--- src/rtl/adc_event_reader.sv ---
// Event queue on the consumer side of the ADC event detector: buffers strobed
// events with their sequence numbers, tracks drops and sequence gaps, raises irq.
module adc_event_reader #(
  parameter int DEPTH     = 8,
  parameter int IRQ_LEVEL = 1
) (
  input  logic                       clk,
  input  logic                       rst,
  input  logic [9:0]                 adc_event,
  input  logic [5:0]                 adc_event_seq,
  input  logic                       adc_event_intr,
  input  logic                       rd_req,
  output logic [15:0]                rd_data,
  output logic                       rd_valid,
  output logic [$clog2(DEPTH):0]     fifo_count,
  output logic                       fifo_empty,
  output logic                       fifo_full,
  output logic [7:0]                 ovf_cnt,
  output logic                       seq_err,
  input  logic                       irq_en,
  input  logic                       clr_err,
  output logic                       irq,
  output logic                       seq_track_dbg
);

  localparam int AW = $clog2(DEPTH);
  localparam int CW = AW + 1;

  typedef enum logic {SEQ_IDLE = 1'b0, SEQ_TRACK = 1'b1} seq_state_t;

  logic [15:0]   mem [DEPTH];
  logic [AW-1:0] wr_ptr;
  logic [AW-1:0] rd_ptr;
  logic [CW-1:0] count;
  logic [5:0]    last_seq;
  seq_state_t    seq_state;

  logic push;
  logic pop;
  logic drop;
  logic gap;

  // Read port: rd_req is a request with no ready/backpressure; it is honoured
  // only when an entry is stored, and the popped entry is presented one cycle
  // later as a single-cycle rd_valid pulse. rd_data holds between pulses.
  assign fifo_empty = (count == '0);
  assign fifo_full  = (count == CW'(DEPTH));
  assign fifo_count = count;
  assign pop        = rd_req && !fifo_empty;
  assign push       = adc_event_intr && (!fifo_full || pop);
  assign drop       = adc_event_intr && !push;
  assign gap        = adc_event_intr && (seq_state == SEQ_TRACK) &&
                      (adc_event_seq != 6'(last_seq + 6'd1));
  assign seq_track_dbg = (seq_state == SEQ_TRACK);

  // Storage has no reset; validity is tracked entirely by the pointers.
  always_ff @(posedge clk) begin
    if (push) mem[wr_ptr] <= {adc_event_seq, adc_event};
  end

  always_ff @(posedge clk) begin
    if (rst) begin
      wr_ptr   <= '0;
      rd_ptr   <= '0;
      count    <= '0;
      rd_data  <= '0;
      rd_valid <= 1'b0;
    end else begin
      rd_valid <= pop;
      if (pop) begin
        rd_data <= mem[rd_ptr];
        rd_ptr  <= rd_ptr + 1'b1;
      end
      if (push) wr_ptr <= wr_ptr + 1'b1;
      case ({push, pop})
        2'b10:   count <= count + 1'b1;
        2'b01:   count <= count - 1'b1;
        default: count <= count;
      endcase
    end
  end

  // Error tracking: a new drop or gap in the same cycle as clr_err wins.
  always_ff @(posedge clk) begin
    if (rst) begin
      ovf_cnt   <= '0;
      seq_err   <= 1'b0;
      last_seq  <= '0;
      seq_state <= SEQ_IDLE;
    end else begin
      if (drop) begin
        if (clr_err)              ovf_cnt <= 8'd1;
        else if (ovf_cnt != 8'hff) ovf_cnt <= ovf_cnt + 8'd1;
      end else if (clr_err) begin
        ovf_cnt <= '0;
      end
      seq_err <= (seq_err && !clr_err) || gap;
      if (adc_event_intr) last_seq <= adc_event_seq;
      if (clr_err)             seq_state <= SEQ_IDLE;
      else if (adc_event_intr) seq_state <= SEQ_TRACK;
    end
  end

  always_ff @(posedge clk) begin
    if (rst) irq <= 1'b0;
    else     irq <= irq_en && ((count >= CW'(IRQ_LEVEL)) || seq_err || (ovf_cnt != 8'd0));
  end

endmodule

--- config.mk ---
export PLATFORM = ihp-sg13g2
export DESIGN_NAME = adc_event_reader
export DESIGN_NICKNAME = d
export VERILOG_FILES = /design/src/rtl/adc_event_reader.sv
export SDC_FILE = /design/constraint.sdc
export NUM_CORES = 1
export LEC_CHECK = 0
export ABC_AREA = 1
export BUFFER_PORTS_ARGS = -buffer_cell sg13g2_buf_2
export CORE_MARGIN = 20
export CORE_UTILIZATION = 30
export CTS_BUF_LIST = sg13g2_buf_16
export DETAILED_ROUTE_END_ITERATION = 10
export HOLD_SLACK_MARGIN = 0.08
export PLACE_DENSITY_LB_ADDON = 0.3
export SYNTH_ARGS = -nofsm -noshare
export SYNTH_HDL_FRONTEND = slang
export SYNTH_SLANG_ARGS = --single-unit
export TNS_END_PERCENT = 10
--- constraint.sdc ---
create_clock -name clk -period 1.9 [get_ports clk]
set_input_delay 0.19 -clock clk [delete_from_list [all_inputs] [get_ports clk]]
set_output_delay 0.19 -clock clk [all_outputs]
set_load 0.1 [all_outputs]
==> impl_results.html, run 1 <==
<table>
<tr><th>Metric</th><th>Value</th></tr>
<tr><th colspan="2">CTS</th></tr>
<tr><td>Clk sink count</td><td>172</td></tr>
<tr><td>Number of CTS-inserted buffers</td><td>49</td></tr>
<tr><td>Number of buffers on the longest clock path</td><td>3</td></tr>
<tr><td>CTS H-Tree Depth</td><td>5</td></tr>
<tr><td>Clock tree from TritonCTS</td><td>done</td></tr>
<tr><td>Root buf cell</td><td>sg13g2_buf_16</td></tr>
<tr><td>Clock-pin slew reported for the worst setup and hold paths after clock tree synthesis</td><td>0.02 ns</td></tr>
<tr><td>Worst-Skew Late Latency</td><td>0.29 ns</td></tr>
<tr><td>CTS-repair resized insts</td><td>0</td></tr>
<tr><th colspan="2">Routing</th></tr>
<tr><td>Total length of routed wires</td><td>30.5 mm</td></tr>
<tr><td>Final routed DRC violation total</td><td>0</td></tr>
<tr><td>Avg WL per Cell</td><td>24.8 µm</td></tr>
<tr><td>Total via count after detailed routing</td><td>6788</td></tr>
<tr><td>DRT antenna net count</td><td>0</td></tr>
<tr><td>Wl on Metal2</td><td>15.1 mm</td></tr>
<tr><td>Wire length on Metal4</td><td>676 µm</td></tr>
<tr><td>Detailed Route Iter0 Violations</td><td>231</td></tr>
<tr><td>Total length of routed Metal3 wires</td><td>14.7 mm</td></tr>
<tr><td>Via-per-instance ratio</td><td>5.52</td></tr>
<tr><td>First-pass iteration count of the detailed router</td><td>4</td></tr>
<tr><th colspan="2">STA</th></tr>
<tr><td>Fraction of the cycle the final worst path needs</td><td>0.797</td></tr>
<tr><td>Maximum clock rate</td><td>660 MHz</td></tr>
<tr><td>Number of pins exceeding their max-slew limit in the final report</td><td>0</td></tr>
<tr><td>Hold Vio Cnt, Final</td><td>0</td></tr>
<tr><td>Slew headroom</td><td>0.856</td></tr>
<tr><td>Total negative slack</td><td>0 ns</td></tr>
<tr><td>Final setup vio count</td><td>0</td></tr>
<tr><td>Final clock skew</td><td>0.00911 ns</td></tr>
<tr><td>Max-fanout violation count</td><td>1</td></tr>
<tr><td>Worst Max-Slew Pin Slew</td><td>0.361 ns</td></tr>
<tr><td>RSZ-0062 raised after global routing</td><td>false</td></tr>
<tr><td>Final worst path period need</td><td>1.51 ns</td></tr>
<tr><th colspan="2">Layout</th></tr>
<tr><td>Final #Nets</td><td>1242</td></tr>
<tr><td>Share of cells above drive strength 1</td><td>0.125</td></tr>
<tr><td>Area growth from synthesis to layout</td><td>26.4%</td></tr>
<tr><td>Antenna diodes</td><td>0</td></tr>
<tr><td>Layout Utilization</td><td>0.388</td></tr>
<tr><th colspan="2">GRT</th></tr>
<tr><td>GRT Metal4 Usage</td><td>0.00193</td></tr>
<tr><td>Global router's overall resource usage</td><td>0.0581</td></tr>
<tr><td>Via count of the first global-routing pass</td><td>6975</td></tr>
<tr><td>GRT Max-Usage Layer</td><td>Metal2</td></tr>
<tr><td>First-pass GRT wire length</td><td>46.7 mm</td></tr>
<tr><td>Maximum number of pins on one net before global-route repair</td><td>17</td></tr>
<tr><td>Remaining global-route overflow</td><td>0</td></tr>
<tr><td>Number of antenna violations at the first check in global routing</td><td>0</td></tr>
<tr><td>Routing usage on Metal3</td><td>0.102</td></tr>
<tr><td>Grt Metal2 use</td><td>0.131</td></tr>
<tr><th colspan="2">Floorplan</th></tr>
<tr><td>Die outline area</td><td>69600 µm²</td></tr>
<tr><td>Area inside the core boundary</td><td>49000 µm²</td></tr>
<tr><td>Ports</td><td>56</td></tr>
<tr><td>Count of inserted tapcells</td><td>0</td></tr>
<tr><td>Initial core utilization</td><td>0.307</td></tr>
<tr><td>Die extent in y</td><td>264 µm</td></tr>
<tr><td>Cell Rows</td><td>58</td></tr>
<tr><td>Chip width</td><td>264 µm</td></tr>
<tr><th colspan="2">Min path</th></tr>
<tr><td>Class of the tightest hold or removal check</td><td>input pin to register</td></tr>
<tr><td>Source of the worst hold timing path</td><td>adc_event_seq[1]</td></tr>
<tr><td>Worst Hold Path Cells</td><td>3</td></tr>
<tr><th colspan="2">Setup path</th></tr>
<tr><td>Startpoint of the most critical setup path</td><td>fifo_count[0]</td></tr>
<tr><td>Kind of start point of the critical path</td><td>register</td></tr>
<tr><td>Element type at the critical path end</td><td>register</td></tr>
<tr><td>Top fanout value on the critical path</td><td>8</td></tr>
<tr><td>Crit path kind</td><td>register to register</td></tr>
<tr><td>Worst Reg-to-Reg Cells</td><td>8</td></tr>
<tr><td>Startpoint of the lowest-slack register-to-register path</td><td>fifo_count[0]</td></tr>
<tr><td>Arrival time of data at the critical path endpoint</td><td>1.67 ns</td></tr>
<tr><td>Required time reported for the critical path endpoint</td><td>2.05 ns</td></tr>
<tr><th colspan="2">Power</th></tr>
<tr><td>Power per standard cell area</td><td>634 nW/µm²</td></tr>
<tr><td>Maximum ir drop on the vdd rail</td><td>10.1 mV</td></tr>
<tr><td>Leakage power figure</td><td>1990 nW</td></tr>
<tr><th colspan="2">Run</th></tr>
<tr><td>Max-capacitance violation count</td><td>0</td></tr>
<tr><th colspan="2">Logic synthesis</th></tr>
<tr><td>Cell type with the largest total area after synthesis</td><td>sg13g2_dfrbpq_1</td></tr>
<tr><td>Mapped Avg Cell Area</td><td>16.5 µm²</td></tr>
<tr><td>Area contributors post-synth</td><td>sg13g2_dfrbpq_1 56%, sg13g2_nand2_1 8.0%, sg13g2_o21ai_1 6.7%</td></tr>
<tr><td>Count of different cell masters after synthesis</td><td>28</td></tr>
<tr><td>Sequential share of the synthesized area</td><td>0.561</td></tr>
<tr><td>Synthesized instance count</td><td>913</td></tr>
<tr><td>Area share of the leading cell type in the synthesized netlist</td><td>0.561</td></tr>
<tr><td>Yosys synthesis warning count</td><td>1</td></tr>
<tr><td>Seq cells post-synth</td><td>172</td></tr>
<tr><td>Main flop type after synthesis</td><td>sg13g2_dfrbpq_1</td></tr>
<tr><td>Total standard cell area after synthesis</td><td>15000 µm²</td></tr>
<tr><th colspan="2">Outcome</th></tr>
<tr><td>Run status</td><td>complete, but fails checks</td></tr>
<tr><td>Violations in the final reports</td><td>fanout limit</td></tr>
<tr><th colspan="2">Placed design</th></tr>
<tr><td>Half-perimeter wire length after detailed placement</td><td>22.9 mm</td></tr>
<tr><td>Global placer's final weighted congestion</td><td>0.469</td></tr>
<tr><td>Count of port buffers added during placement</td><td>55</td></tr>
</table>
[sequential cells by signal (all words and copies together), names as in the netlist]
register       cells
mem              128
rd_data           16
ovf_cnt            8
last_seq           6
fifo_count         4
rd_ptr             3
wr_ptr             3
irq                1
rd_valid           1
seq_err            1
seq_track_dbg      1
[through the flow]
step                      hold slack (ns)  cell area [µm²]  cells  power [mW]  setup slack [ns]
after floorplan                     0.265            16300   1084        6.60             0.219
after global placement              0.277            16700   1167        6.91             0.406
after detailed placement            0.279            16700   1167        6.92             0.384
after CTS                           0.102            19000   1230        12.1             0.381
after global routing               0.0953            19000   1230        12.5             0.262
final                               0.105            19000   1230        12.1             0.386
[report_power, final]
group / total, mW / internal (mW) / switching, mW
combinational: 1.09 / 0.379 / 0.713
sequential: 5.80 / 5.60 / 0.196
clock: 5.17 / 3.75 / 1.41
[critical path: stages (launching register included)]
cell and delay, ns:
sg13g2_dfrbpq_1 0.24, sg13g2_nor3_2 0.08, sg13g2_nand3_1 0.08, sg13g2_nand2_2 0.07, sg13g2_nor2_1 0.14, sg13g2_nand3_1 0.36, sg13g2_buf_2 0.23, sg13g2_buf_1 0.11
sg13g2_o21ai_1 0.08
[path summary, 6_finish.rpt]
kind / end / slack (ns)
worst max-delay path: mem[0][10] / 0.39
worst min-delay path: last_seq[1] / 0.11
worst max register to register: mem[0][10] / 0.39
worst min register to register: mem[4][4] / 0.28
[placed cells by master, fill, tap and decap left out, types with 2 or more instances in the layout]
cell                  instances
sg13g2_buf_1                 78
sg13g2_dlygate4sd3_1          2
sg13g2_tiehi                172
sg13g2_inv_1                 53
sg13g2_buf_16                49
sg13g2_nand2_2                8
sg13g2_nor3_2                 2
sg13g2_nor2_1                47
sg13g2_nor3_1                 9
sg13g2_a21oi_2               13
sg13g2_nand4_1                2
sg13g2_buf_2                 64
sg13g2_nor2_2                11
sg13g2_nand2b_1              68
sg13g2_xnor2_1                5
sg13g2_dfrbpq_1             172
sg13g2_inv_2                  3
sg13g2_a21oi_1               78
sg13g2_a22oi_1               17
sg13g2_buf_4                  2
sg13g2_nand3_1               92
sg13g2_nand2_1              165
sg13g2_o21ai_1              111
[kinds of logic after synthesis]
logic type             synth area share
AND/OR/NAND/NOR                   0.226
flip-flops                        0.561
buffers and inverters            0.0687
AO/OA/AOI/OAI                     0.139
XOR/XNOR                        0.00579
other                          0.000483
[layout make-up]
| cell class | instances | area, µm² |
|---|---|---|
| inverters | 44 | 245 |
| clock inverters | 12 | 65.3 |
| clock buffers | 49 | 2220 |
| flip-flops and latches | 172 | 8430 |
| multi-input cells | 634 | 5570 |
| repair buffers | 147 | 1230 |
| fillers | 3075 | 30000 |
| tie cells | 172 | 1250 |
[metal layers]
layer | vias to the layer above | part of all wire
Metal5 | - | 0
Metal4 | 0 | 0.022
Metal3 | 80 | 0.48
Metal2 | 3064 | 0.49
Metal1 | 3644 | -
[timing repair]
action,4_1_cts,5_1_grt
hold endpoints to repair,3,0
hold buffers,2,0
setup buffers,0,0
[synthesized netlist by cell type, drive strengths merged (2+ instances only)]
master	n
nor3	11
nand4	2
nor2b	2
buf	62
o21ai	111
nor2	58
a22oi	17
a21oi	91
nand3	92
nand2b	68
nand2	173
xnor2	5
inv	44
dfrbpq	172
No activity file was read; power rests on OpenSTA's default activity.
==> inputs of run 2 (changes only) <==
- ABC_AREA: 1 -> 0
- clock period: 1.9 -> 1.54 ns (I/O delays scaled with it)
==> run 2 against run 1 <==
  * The flow still finishes with violations (fanout limit)
  * Final cell count decreased by 26%
  * Design area shrank 0.51%
  * Core utilization increased by 0.14 points
==> impl_results.html, run 2 <==
<table>
<tr><th>Metric</th><th>Value</th></tr>
<tr><th colspan="2">Routing</th></tr>
<tr><td>Total via count after detailed routing</td><td>5042 (-26%)</td></tr>
<tr><td>Via-per-instance ratio</td><td>5.54 (+0.40%)</td></tr>
<tr><td>Detailed Route Iter0 Violations</td><td>182 (-21%)</td></tr>
<tr><td>Final routed DRC violation total</td><td>0 (unchanged)</td></tr>
<tr><td>Total length of routed wires</td><td>26.0 mm (-15%)</td></tr>
<tr><td>DRT antenna net count</td><td>0 (unchanged)</td></tr>
<tr><td>First-pass iteration count of the detailed router</td><td>4 (unchanged)</td></tr>
<tr><td>Avg WL per Cell</td><td>28.6 µm (+16%)</td></tr>
<tr><th colspan="2">CTS</th></tr>
<tr><td>Root buf cell</td><td>sg13g2_buf_16</td></tr>
<tr><td>CTS H-Tree Depth</td><td>5 (unchanged)</td></tr>
<tr><td>Clk sink count</td><td>172 (unchanged)</td></tr>
<tr><td>Number of buffers on the longest clock path</td><td>3 (unchanged)</td></tr>
<tr><td>Number of CTS-inserted buffers</td><td>49 (unchanged)</td></tr>
<tr><td>Clock-pin slew reported for the worst setup and hold paths after clock tree synthesis</td><td>0.02 ns (about the same)</td></tr>
<tr><td>Worst-Skew Late Latency</td><td>0.29 ns (about the same)</td></tr>
<tr><td>Clock tree from TritonCTS</td><td>done</td></tr>
<tr><th colspan="2">Floorplan</th></tr>
<tr><td>Die outline area</td><td>68800 µm² (-1.2%)</td></tr>
<tr><td>Die extent in y</td><td>262 µm (-0.60%)</td></tr>
<tr><td>Initial core utilization</td><td>0.305 (-0.00168)</td></tr>
<tr><td>Chip width</td><td>262 µm (-0.60%)</td></tr>
<tr><td>Count of inserted tapcells</td><td>0 (unchanged)</td></tr>
<tr><td>Cell Rows</td><td>58 (unchanged)</td></tr>
<tr><td>Area inside the core boundary</td><td>48600 µm² (-0.86%)</td></tr>
<tr><td>Ports</td><td>56 (unchanged)</td></tr>
<tr><th colspan="2">STA</th></tr>
<tr><td>Final clock skew</td><td>0.00737 ns (-0.00174 ns)</td></tr>
<tr><td>Final setup vio count</td><td>0 (unchanged)</td></tr>
<tr><td>Final worst path period need</td><td>1.45 ns</td></tr>
<tr><td>Worst Max-Slew Pin Slew</td><td>0.506 ns (+0.145 ns)</td></tr>
<tr><td>Hold Vio Cnt, Final</td><td>0 (unchanged)</td></tr>
<tr><td>PnR worst setup slack</td><td>0.0858 ns (-0.300 ns)</td></tr>
<tr><td>Max-fanout violation count</td><td>1 (unchanged)</td></tr>
<tr><td>Slew headroom</td><td>0.798 (-0.0579)</td></tr>
<tr><td>Total negative slack</td><td>0 ns (unchanged)</td></tr>
<tr><td>RSZ-0062 raised after global routing</td><td>false</td></tr>
<tr><td>Maximum clock rate</td><td>688 MHz</td></tr>
<tr><td>Fraction of the cycle the final worst path needs</td><td>0.944</td></tr>
<tr><td>Number of pins exceeding their max-slew limit in the final report</td><td>0 (unchanged)</td></tr>
<tr><th colspan="2">Setup path</th></tr>
<tr><td>Crit path kind</td><td>input pin to register</td></tr>
<tr><td>Arrival time of data at the critical path endpoint</td><td>1.62 ns (-0.05 ns)</td></tr>
<tr><td>Startpoint of the lowest-slack register-to-register path</td><td>fifo_count[1]</td></tr>
<tr><td>Top fanout value on the critical path</td><td>6 (-2)</td></tr>
<tr><td>Kind of start point of the critical path</td><td>input pin</td></tr>
<tr><td>Worst Reg-to-Reg Cells</td><td>7 (-1)</td></tr>
<tr><td>Startpoint of the most critical setup path</td><td>rd_req</td></tr>
<tr><td>Element type at the critical path end</td><td>register</td></tr>
<tr><td>Required time reported for the critical path endpoint</td><td>1.71 ns (-0.34 ns)</td></tr>
<tr><th colspan="2">Layout</th></tr>
<tr><td>Largest registers</td><td>mem (128), rd_data (16), ovf_cnt (8)</td></tr>
<tr><td>Most flop-heavy register</td><td>mem</td></tr>
<tr><td>Top library cells by usage in the layout, fill and taps aside</td><td>172 x sg13g2_tiehi, 168 x sg13g2_dfrbpq_1, 131 x sg13g2_mux2_1, 68 x sg13g2_buf_2, 49 x sg13g2_buf_16</td></tr>
<tr><td>Layout Utilization</td><td>0.389 (+0.00138)</td></tr>
<tr><td>Commonest non-fill, non-tap cell in the layout</td><td>sg13g2_tiehi</td></tr>
<tr><td>Antenna diodes</td><td>0 (unchanged)</td></tr>
<tr><td>Finished Layout Cells</td><td>910 (-26%)</td></tr>
<tr><td>Share of cells above drive strength 1</td><td>0.156 (+0.0308)</td></tr>
<tr><td>Flip-flop count of the largest register after layout</td><td>128 (unchanged)</td></tr>
<tr><td>Fill cell total of the finished layout</td><td>2919 (-5.1%)</td></tr>
<tr><td>Area growth from synthesis to layout</td><td>27.6%</td></tr>
<tr><td>Final #Nets</td><td>921 (-26%)</td></tr>
<tr><td>Final Cell Area</td><td>18900 µm² (-0.51%)</td></tr>
<tr><th colspan="2">Placed design</th></tr>
<tr><td>Number of cells after detailed placement</td><td>837 (-28%)</td></tr>
<tr><td>Total placed instance area</td><td>16400 µm² (-1.6%)</td></tr>
<tr><td>Count of port buffers added during placement</td><td>55 (unchanged)</td></tr>
<tr><td>Placement-stage worst setup slack</td><td>0.0643 ns (-0.320 ns)</td></tr>
<tr><td>Global placer's final weighted congestion</td><td>0.486 (+3.8%)</td></tr>
<tr><td>Half-perimeter wire length after detailed placement</td><td>19.0 mm (-17%)</td></tr>
<tr><th colspan="2">Outcome</th></tr>
<tr><td>Run status</td><td>complete, but fails checks</td></tr>
<tr><td>Violations in the final reports</td><td>fanout limit</td></tr>
<tr><th colspan="2">Logic synthesis</th></tr>
<tr><td>Simple-Gate Fraction of Synth Area</td><td>0.0715 (-0.154)</td></tr>
<tr><td>Cell type with the largest total area after synthesis</td><td>sg13g2_dfrbpq_1</td></tr>
<tr><td>Area contributors post-synth</td><td>sg13g2_dfrbpq_1 57%, sg13g2_mux2_1 16%, sg13g2_mux4_1 8.2%</td></tr>
<tr><td>Mapped Avg Cell Area</td><td>24.4 µm² (+48%)</td></tr>
<tr><td>Sequential share of the synthesized area</td><td>0.568 (+0.00794)</td></tr>
<tr><td>Seq cells post-synth</td><td>172 (unchanged)</td></tr>
<tr><td>Multiplexer fraction of the synthesized cell area</td><td>0.243 (+0.243)</td></tr>
<tr><td>Area share of the leading cell type in the synthesized netlist</td><td>0.568 (+0.00794)</td></tr>
<tr><td>Count of different cell masters after synthesis</td><td>36 (+29%)</td></tr>
<tr><td>Ranking of synthesized cells by instance count</td><td>172 x sg13g2_dfrbpq_1, 131 x sg13g2_mux2_1, 46 x sg13g2_a21oi_1, 34 x sg13g2_buf_1, 32 x sg13g2_mux4_1</td></tr>
<tr><td>Total standard cell area after synthesis</td><td>14800 µm² (-1.4%)</td></tr>
<tr><td>Most used standard cell by instance count after synthesis</td><td>sg13g2_dfrbpq_1</td></tr>
<tr><td>Yosys synthesis warning count</td><td>1 (unchanged)</td></tr>
<tr><td>Combinational family with the most area after synthesis</td><td>multiplexers</td></tr>
<tr><td>Main flop type after synthesis</td><td>sg13g2_dfrbpq_1</td></tr>
<tr><td>Xor/xnor share of the synthesized area</td><td>0.0147 (+0.00890)</td></tr>
<tr><td>Synthesized instance count</td><td>607 (-34%)</td></tr>
<tr><td>Area fraction in compound gates after synthesis</td><td>0.0433 (-0.0956)</td></tr>
<tr><th colspan="2">Power</th></tr>
<tr><td>Combinational Power Share</td><td>0.137 (+0.046)</td></tr>
<tr><td>Part of the total power dissipated in sequential elements</td><td>0.466 (-0.015)</td></tr>
<tr><td>Design internal power</td><td>12.9 mW (+32%)</td></tr>
<tr><td>Leakage power figure</td><td>2000 nW (+0.39%)</td></tr>
<tr><td>Maximum ir drop on the vdd rail</td><td>20.6 mV (+100%)</td></tr>
<tr><td>Power per standard cell area</td><td>845 nW/µm² (+33%)</td></tr>
<tr><td>Clock share of power</td><td>0.398 (-0.031)</td></tr>
<tr><td>Proportion of total power due to net switching</td><td>0.194 (+0.00157)</td></tr>
<tr><td>Sw Pwr</td><td>3.11 mW (+34%)</td></tr>
<tr><th colspan="2">Min path</th></tr>
<tr><td>Worst Hold Path Cells</td><td>2 (-1)</td></tr>
<tr><td>Class of the tightest hold or removal check</td><td>input pin to register</td></tr>
<tr><td>Source of the worst hold timing path</td><td>adc_event[8]</td></tr>
<tr><th colspan="2">GRT</th></tr>
<tr><td>Global router's overall resource usage</td><td>0.0506 (-0.00743)</td></tr>
<tr><td>Number of antenna violations at the first check in global routing</td><td>0 (unchanged)</td></tr>
<tr><td>Maximum number of pins on one net before global-route repair</td><td>17 (unchanged)</td></tr>
<tr><td>Remaining global-route overflow</td><td>0 (unchanged)</td></tr>
<tr><td>Via count of the first global-routing pass</td><td>5569 (-20%)</td></tr>
<tr><td>First-pass GRT wire length</td><td>39.5 mm (-15%)</td></tr>
<tr><th colspan="2">Run</th></tr>
<tr><td>Max-capacitance violation count</td><td>0 (unchanged)</td></tr>
</table>
==> run 2: worst paths after layout <==
check	to	slack (ns)
max reg2reg	mem[2][12]	0.15
min	mem[0][8]	0.13
min reg2reg	seq_track_dbg	0.30
max	mem[0][3]	0.09
==> run 2: power by group through the flow <==
stage | sequential [mW] | clock (mW) | combinational [mW]
floorplan | 7.74 | 0 | 1.47
global placement | 7.49 | 0 | 2.17
detailed placement | 7.49 | 0 | 2.18
CTS | 7.46 | 6.44 | 2.20
global route | 7.51 | 6.62 | 2.35
finish | 7.44 | 6.36 | 2.18
==> run 2: cells by family (layout without fill, tap and decap cells) <==
logic type | count (synthesis) | in the layout
flops | 172 | 172
mux | 163 | 163
simple gates | 113 | 113
buf+inv | 74 | 206
compound gates | 69 | 69
xor+xnor | 15 | 15
other cells | 1 | 172
==> run 2: layout make-up <==
type                            count  area (µm²)  share of cell area
Timing Repair Buffer              133        1330              0.0703
Multi-Input combinational cell    360        5540               0.293
Clock inverter                     13        70.8             0.00374
Clock buffer                       49        2220               0.118
Inverter                           11        63.5             0.00336
Tie cell                          172        1250              0.0660
Sequential cell                   172        8430               0.446
==> run 2: repair_timing <==
action                                  in CTS  in global routing
endpoints found under the hold margin        9                  0
gates resized for setup                      0                  3
hold buffers                                10                  0
setup buffers                                0                  1
endpoints found under the setup margin       0                 82
==> run 2: through the flow <==
| stage | hold slack, ns | total power [mW] |
|---|---|---|
| after global routing | 0.108 | 16.5 |
| final | 0.131 | 16.0 |
| after detailed placement | 0.304 | 9.67 |
| after CTS | 0.103 | 16.1 |
| after floorplan | 0.242 | 9.21 |
| after global placement | 0.303 | 9.66 |
==> run 2: layer usage <==
metal   wire, µm  track usage  vias to the layer above
Metal4       125            0                        0
Metal5         0            0                        -
Metal2     13300        0.115                     2236
Metal3     12600       0.0898                       35
Metal1         -            -                     2771
==> run 2: critical path, cell delays in order <==
cell                  delay [ns]
sg13g2_dlygate4sd3_1        0.35
sg13g2_buf_2                0.11
sg13g2_inv_2                0.06
sg13g2_nand3_1              0.05
sg13g2_buf_4                0.11
sg13g2_and2_2               0.13
sg13g2_nand3b_1             0.31
sg13g2_buf_2                0.21
sg13g2_mux2_1               0.15
